### config.mk
export PLATFORM = asap7
export DESIGN_NAME = vga_pattern_gen
export DESIGN_NICKNAME = d
export VERILOG_FILES = /design/src/rtl/vga_pattern_gen.sv
export SDC_FILE = /design/constraint.sdc
export NUM_CORES = 1
export LEC_CHECK = 0
export ABC_AREA = 0
export ABC_CLOCK_PERIOD_IN_PS = 470
export BUFFER_PORTS_ARGS = -buffer_cell BUFx2_ASAP7_75t_R
export CAP_MARGIN = 20
export CORE_UTILIZATION = 55
export CORNER = WC
export CTS_CLUSTER_SIZE = 25
export DETAILED_ROUTE_END_ITERATION = 10
export PLACE_DENSITY = 0.81
export SETUP_SLACK_MARGIN = 50.0
export SLEW_MARGIN = 20
export SYNTH_ARGS = -nofsm -noshare
export SYNTH_HDL_FRONTEND = slang
export SYNTH_SLANG_ARGS = --single-unit
### constraint.sdc
# times in ps, capacitances in fF
create_clock -name clk25 -period 470 [get_ports clk25]
set_input_delay 23.5 -clock clk25 [delete_from_list [all_inputs] [get_ports clk25]]
set_output_delay 23.5 -clock clk25 [all_outputs]
set_load 5 [all_outputs]
### src/rtl/vga_pattern_gen.sv
// vga_pattern_gen: two-stage pipelined VGA test-pattern generator with delay-matched sync and per-frame mode/bar update
module vga_pattern_gen #(
  parameter int   COLOR_W   = 4,
  parameter int   COORD_W   = 10,
  parameter int   H_ACTIVE  = 640,
  parameter int   V_ACTIVE  = 480,
  parameter int   CHK_LOG2  = 5,
  parameter int   BAR_W     = 32,
  parameter int   BAR_STEP  = 4,
  parameter logic SYNC_IDLE = 1'b1,
  parameter int   FRAME_W   = 8
) (
  input  logic               clk25,
  input  logic               reset,
  input  logic [COORD_W-1:0] px_x,
  input  logic [COORD_W-1:0] px_y,
  input  logic               vidSel,
  input  logic               HS_in,
  input  logic               VS_in,
  input  logic [1:0]         mode,
  output logic [COLOR_W-1:0] r,
  output logic [COLOR_W-1:0] g,
  output logic [COLOR_W-1:0] b,
  output logic               HS,
  output logic               VS,
  output logic [FRAME_W-1:0] frame_cnt
);
  localparam logic [COORD_W:0]   H = (COORD_W+1)'(H_ACTIVE);
  localparam logic [COLOR_W-1:0] F = '1;
  logic [1:0]         mode_q, mode1;
  logic [COORD_W-1:0] bar_pos, bar1, x1, y1;
  logic               vid1, hs1, vs1, tick, hit;
  logic [COORD_W:0]   step_sum, bar_end, xe;
  logic [2:0]         k, quad, sel;
  assign tick     = vidSel && px_x == COORD_W'(H_ACTIVE - 1) && px_y == COORD_W'(V_ACTIVE - 1);
  assign step_sum = {1'b0, bar_pos} + (COORD_W+1)'(BAR_STEP);
  assign bar_end  = {1'b0, bar1} + (COORD_W+1)'(BAR_W);
  assign xe       = {1'b0, x1};
  assign hit      = (xe >= {1'b0, bar1} && xe < bar_end) || (bar_end > H && xe < bar_end - H);
  assign quad     = {x1 < COORD_W'(H_ACTIVE / 2) && y1 < COORD_W'(V_ACTIVE / 2),
                     y1 >= COORD_W'(V_ACTIVE / 2),
                     x1 >= COORD_W'(H_ACTIVE / 2)};
  always_comb begin
    k = '0;
    for (int i = 1; i < 8; i++) k = x1 >= COORD_W'(i * (H_ACTIVE / 8)) ? 3'(i) : k;
  end
  assign sel = mode1 == 2'd0 ? quad :
               mode1 == 2'd1 ? k :
               mode1 == 2'd2 ? {3{x1[CHK_LOG2] ^ y1[CHK_LOG2]}} : {3{hit}};
  always_ff @(posedge clk25) begin
    if (reset) begin
      mode_q    <= '0;
      bar_pos   <= '0;
      frame_cnt <= '0;
      {x1, y1, mode1, bar1} <= '0;
      vid1      <= 1'b0;
      hs1       <= SYNC_IDLE;
      vs1       <= SYNC_IDLE;
      r         <= '0;
      g         <= '0;
      b         <= '0;
      HS        <= SYNC_IDLE;
      VS        <= SYNC_IDLE;
    end else begin
      if (tick) begin
        mode_q    <= mode;
        frame_cnt <= frame_cnt + 1'b1;
        bar_pos   <= step_sum >= H ? COORD_W'(step_sum - H) : step_sum[COORD_W-1:0];
      end
      x1    <= px_x;
      y1    <= px_y;
      vid1  <= vidSel;
      hs1   <= HS_in;
      vs1   <= VS_in;
      mode1 <= mode_q;
      bar1  <= bar_pos;
      r     <= vid1 && sel[2] ? F : '0;
      g     <= vid1 && sel[1] ? F : '0;
      b     <= !vid1 ? '0 : sel[0] ? F : mode1 == 2'd3 ? F >> 1 : '0;
      HS    <= hs1;
      VS    <= vs1;
    end
  end
endmodule

* After elaboration in Yosys (flattened, before gate mapping)
Cells that the tools add are included.
Operators by class: bitwise logic cells 2, multiplexer cells 15, order comparisons 15, equal/unequal tests 5, $add $sub $neg 5, reductions and logical operators 10
Operators with widths (number):
- $ge 10x8->1 const B | 3
- $ge 10x9->1 const B | 3
- $mux 3 | 8
- $lt 10x11->1 | 2
- $mux 4 | 3
- $add 10x3->11 const B | 1
- $add 10x6->11 const B | 1
- $ge 11x10->1 const B | 1
- $gt 11x10->1 const B | 1
- $sub 11x10->11 const B | 1
- $eq 10x10->1 const B | 1
- $eq 10x9->1 const B | 1
- $ge 10x10->1 | 1
- $ge 10x10->1 const B | 1
- $ge 10x7->1 const B | 1
- $lt 10x8->1 const B | 1
- $lt 10x9->1 const B | 1
- $mux 10 | 1
- $sub 10x10->10 const B | 1
- $add 8x1->8 const B | 1
- $logic_and 1x1->1 | 7
- $eq 2x2->1 const B | 2
- $mux 2 | 2
- $eq 2x1->1 const B | 1
- 6 further kinds | 6
Storage, ports and cells: bits in registers 69, output and inout port bits 22

* Logic depth before layout (Yosys ltp)
depth after elaboration 12, mapped depth 9

* Worst setup path before layout
No wires, ideal clock.
path type reg-to-reg, start point register x1[7], end point register g[2], data required time 461.8 ps, data arrival time 438.6 ps, stages on the path, launching flop included 9, clock period less this slack 446.9 ps, path slack 23.1 ps, setup time 8.2 ps, cell sequence DFFHQNx1 > INVx2 > OA22x2 > OA211x2 > OA31x2 > OA222x2 > OA21x2 > OA211x2 > BUFx3
On the way: cells in the longest elaborated chain, start to end 11, elaborated cells between the ends (all ways) 23, classes of those cells order compare: 9; mux: 10; reduce/logical: 4
RTL lines:
- from (decl) | line 31 | logic [COORD_W-1:0] bar_pos, bar1, x1, y1;
- from (signal assigned) | line 70 | x1 <= px_x;
- $ge 10x8->1 | line 45 | for (int i = 1; i < 8; i++) k = x1 >= COORD_W'(i * (H_ACTIVE / 8)) ? 3'(i) : k;
- $mux 2 (2 in series) | line 45
- $mux 3 (4 in series) | line 45
- $mux 3 (*) | line 48 | mode1 == 2'd1 ? k :
- $mux 3 (*) | line 47 | assign sel = mode1 == 2'd0 ? quad :
- $logic_and 1x1->1 (*) | line 78 | g <= vid1 && sel[1] ? F : '0;
- $mux 4 (*) | line 78
- to (signal assigned) | line 78
- to (decl) | line 22 | output logic [COLOR_W-1:0] g,
Every way passes the cells marked *; elsewhere a longest branch is shown, timed or not. A chain may end at the register's enable or synchronous reset.

* Worst setup path after layout
start point register bar1[6], end point register r[2]
On the way: cells in the longest elaborated chain, start to end 10, elaborated cells between the ends (all ways) 14, classes of those cells add/sub: 2; order compare: 4; mux: 4; reduce/logical: 4
RTL lines:
- from (decl) | line 31
- from (signal assigned) | line 76 | bar1 <= bar_pos;
- $add 10x6->11 | line 37 | assign bar_end = {1'b0, bar1} + (COORD_W+1)'(BAR_W);
- $sub 11x10->11 | line 39 | assign hit = (xe >= {1'b0, bar1} && xe < bar_end) || (bar_end > H && xe < bar_end - H);
- $lt 10x11->1 | line 39
- $logic_and 1x1->1 | line 39
- $logic_or 1x1->1 (*) | line 39
- $mux 3 (*) | line 49 | mode1 == 2'd2 ? {3{x1[CHK_LOG2] ^ y1[CHK_LOG2]}} : {3{hit}};
- $mux 3 (*) | line 48
- $mux 3 (*) | line 47
- $logic_and 1x1->1 (*) | line 77 | r <= vid1 && sel[2] ? F : '0;
- $mux 4 (*) | line 77
- to (signal assigned) | line 77
- to (decl) | line 21 | output logic [COLOR_W-1:0] r,
Marked as above.

==> results_dict.tcl <==
set metrics [dict create \
    reg2reg_from "bar1[6]$_SDFF_PP0_" \
    crit_arrival_ps 532 \
    initial_core_util_pct 56.8 \
    p_per_area_nw_per_um2 4070 \
    slew_violations 0 \
    m2_length_um 229 \
    syn-cell-area_um2 38.3 \
    post-route-drc-count 0 \
    critical_path.top_delay_family "compound AO/OA/AOI/OAI gates" \
    synth_area_per_cell_um2 0.132 \
    die_h_um 10.3 \
    synth-seq-cells 51 \
    crit_cells 8 \
    total_power_uw 193 \
    slew_headroom_pct 56.6 \
    wl_um 677 \
    synth.distinct_cells 37 \
    setup_viol 0 \
    cts_tree "done" \
    wl_m3_um 363 \
    utilization_pct 70.2 \
    cp_cell_sequence "BUFx6f > OR3x1 > AO21x1 > OA21x2 > OR4x1 > OAI22x1 > OA211x2 > OA21x2" \
    reg2reg_slack_ps 7 \
    die_w_um 10.3 \
    drive_gt1_share_pct 50.4 \
    n_fill_cell 326 \
    viasPerCell 6.27 \
    num_vias 2778 \
    grt_pass1_wl_um 1150 \
    numCtsBuffers 5 \
    dp_slack_ps 14.4 \
    skew_ps 10.4 \
    fmax_mhz 2160 \
    clockRootBuffer "BUFx2" \
    syn_to_final_growth_pct 23.5 \
    crit_buf_inv 1 \
    cts_sinks 51 \
    grt_max_degree 23 \
    critPathLaunch "bar1[6]$_SDFF_PP0_" \
    m4WireLength_um 52 \
    setup.worst_path.end "r[2]$_SDFF_PP0_" \
    dp_hpwl_um 492 \
    synthesis.instances 291 \
    cp_slowest_stage_delay_ps 115 \
    fin_hold_ws_ps 6.88 \
    grt_pass1_vias 2797 \
    gp_congestion 0.560 \
    drt_iter0_markers 30 \
    rr_worst_depth 8 \
    clock_tree.buffer_depth 2 \
    final_nets 409 \
    fp.coreArea_um2 67.4 \
    multi_input_area_um2 19.9 \
    maxCapViolCount 0 \
    numPortBuffers 48 \
    cp_common_cell "OA21x2" \
    endpoint_kind "flip-flop" \
    rsz0062_at_grt "yes" \
    final_cell_mix "110 x BUFx2, 49 x DFFHQNx1, 29 x INVx1, 29 x AND2x2, 20 x NOR2x1" \
    h-tree-depth 2 \
    grt.total_usage_pct 8.07 \
    reg2reg_to "r[2]$_SDFF_PP0_" \
    rows 30 \
    design_area_um2 47.3 \
    syn_nets 318 \
    cp_max_fo 4 \
    hold_path_depth 4 \
    ys_dominant_reg_cell "DFFHQNx1" \
    clk_transition_reported_paths_ps 75 \
    cp_slowest_cell "DFFHQNx2" \
    leakagePower_uw 0.609 \
    io_pins 49 \
    tightest_slew_ps 139 \
    worst-setup-path-type "reg2reg" \
    finalCriticalPeriod_ps 463 \
    setup_ws_ps 7.25 \
    ys_seq_area_share_pct 38.8 \
    setup.worst_path.start_class "flip-flop" \
    final-seq-area_um2 14.9 \
    fin_crit_sh_pct 98.5 \
    final_antenna_net_count 0 \
    dpl_cell_area_um2 42.2 \
    overflow 0 \
    insertion_delay_ps 88 \
    hold_violations 0 \
    fp.dieArea_um2 107 \
    yosys_warnings 1 \
    synthArstFlopShare_pct 0 \
    dr.pass1.iters 2 \
    final_common_cell "BUFx2" \
    peakVddDrop_mv 1.46 \
    status "finished clean" \
    required_ps 539 \
    hp-class "in2reg" \
    wl_per_cell_um 1.53 \
    antenna_cells 0 \
]
==> layer usage <==
metal / share of wire, % / global-route usage [%] / up-vias
M1: - / - / 1149
M2: 34 / 15.1 / 1454
M3: 54 / 18.1 / 145
M4: 7.7 / 2.77 / 30
M5: 4.4 / 3.00 / 0
M6: 0 / 0 / 0
M7: 0 / 0 / -
==> logic make-up (layout without fill, tap and decap cells) <==
family,count (synthesis),in the layout,share of synthesized area [%]
and+or+nand+nor,114,114,28.1
AOI/OAI and AO/OA,56,56,18.2
buffers and inverters,56,148,9.14
DFF,51,51,38.8
xor gates and xnor gates,11,11,4.72
adders and majority gates,3,3,1.03
==> worst reg2reg max path, stage delays in order, from the launching register on <==
cell and delay, ps:
DFFHQNx2 115, BUFx6f 37, OR3x1 54, AO21x1 37, OA21x2 26, OR4x1 61, OAI22x1 30, OA211x2 53
OA21x2 32
==> through the flow <==
stage	TNS (ps)	cells
finish	0	443
global route	-6.49	443
CTS	0	441
detailed placement	0	383
global placement	0	383
floorplan	0	291
==> state kept, by name, summed over array words and instances, names as in the netlist <==
| signal | cells |
|---|---|
| bar1 | 8 |
| bar_pos | 8 |
| frame_cnt | 8 |
| x1 | 8 |
| y1 | 6 |
| b | 2 |
| mode1 | 2 |
| mode_q | 2 |
| HS | 1 |
| VS | 1 |
| g | 1 |
| hs1 | 1 |
| r | 1 |
| vid1 | 1 |
| vs1 | 1 |
==> cells in the mapped netlist (2+ instances only) <==
| library cell | n | area (um^2) |
|---|---|---|
| AND2x2 | 29 | 2.54 |
| AND3x1 | 11 | 0.962 |
| AND4x1 | 7 | 0.714 |
| AND5x1 | 2 | 0.233 |
| AO21x1 | 10 | 0.875 |
| AO221x1 | 2 | 0.292 |
| AO22x1 | 4 | 0.525 |
| AOI211x1 | 2 | 0.350 |
| AOI22x1 | 3 | 0.437 |
| BUFx2 | 19 | 1.39 |
| BUFx3 | 4 | 0.350 |
| BUFx6f | 3 | 0.437 |
| DFFHQNx1 | 51 | 14.9 |
| INVx1 | 29 | 1.27 |
| MAJx2 | 3 | 0.394 |
| NAND2x1 | 14 | 1.22 |
| NOR2x1 | 20 | 1.75 |
| OA211x2 | 9 | 1.05 |
| OA21x2 | 9 | 0.919 |
| OA31x2 | 3 | 0.656 |
| OAI21x1 | 10 | 1.17 |
| OR2x2 | 4 | 0.350 |
| OR3x1 | 15 | 1.31 |
| OR4x1 | 7 | 0.714 |
| XNOR2x1 | 3 | 0.525 |
| XNOR2x2 | 4 | 0.642 |
| XOR2x2 | 4 | 0.642 |
==> layout make-up <==
| type | instances | area share (%) |
|---|---|---|
| timing repair buffer | 110 | 17.4 |
| sequential | 51 | 31.5 |
| multi-input combinational | 184 | 42.1 |
| clock buffer | 6 | 1.70 |
| inverter | 30 | 2.81 |
| clock inverter | 2 | 0.832 |
| tap | 60 | 3.70 |
==> report_power, final <==
group / internal [uW] / total, uW / switching, uW / leakage [uW]
clock network: 27.7 / 61.9 / 34.2 / 0.0176
registers: 102 / 104 / 1.33 / 0.138
logic: 15.0 / 27.1 / 11.7 / 0.453
==> worst min path at each step <==
stage,startpoint,end
3_5_place_dp,px_x[5],x1[5]$_SDFF_PP0_
6_report,px_y[6],y1[6]$_SDFF_PP0_
3_3_place_gp,px_x[5],x1[5]$_SDFF_PP0_
5_1_grt,px_x[9],x1[9]$_SDFF_PP0_
2_1_floorplan,reset,bar_pos[9]$_SDFFE_PP0P_
4_1_cts,vidSel,vid1$_SDFF_PP0_
==> timing repair <==
item	in CTS	in global routing
setup buffers	8	0
hold endpoints to repair	30	2
pin swaps	6	1
endpoints found under the setup margin	4	4
hold buffers	42	2
cloned	0	0
resized for setup	2	0
Note: power is estimated with default switching activity, not from simulation.
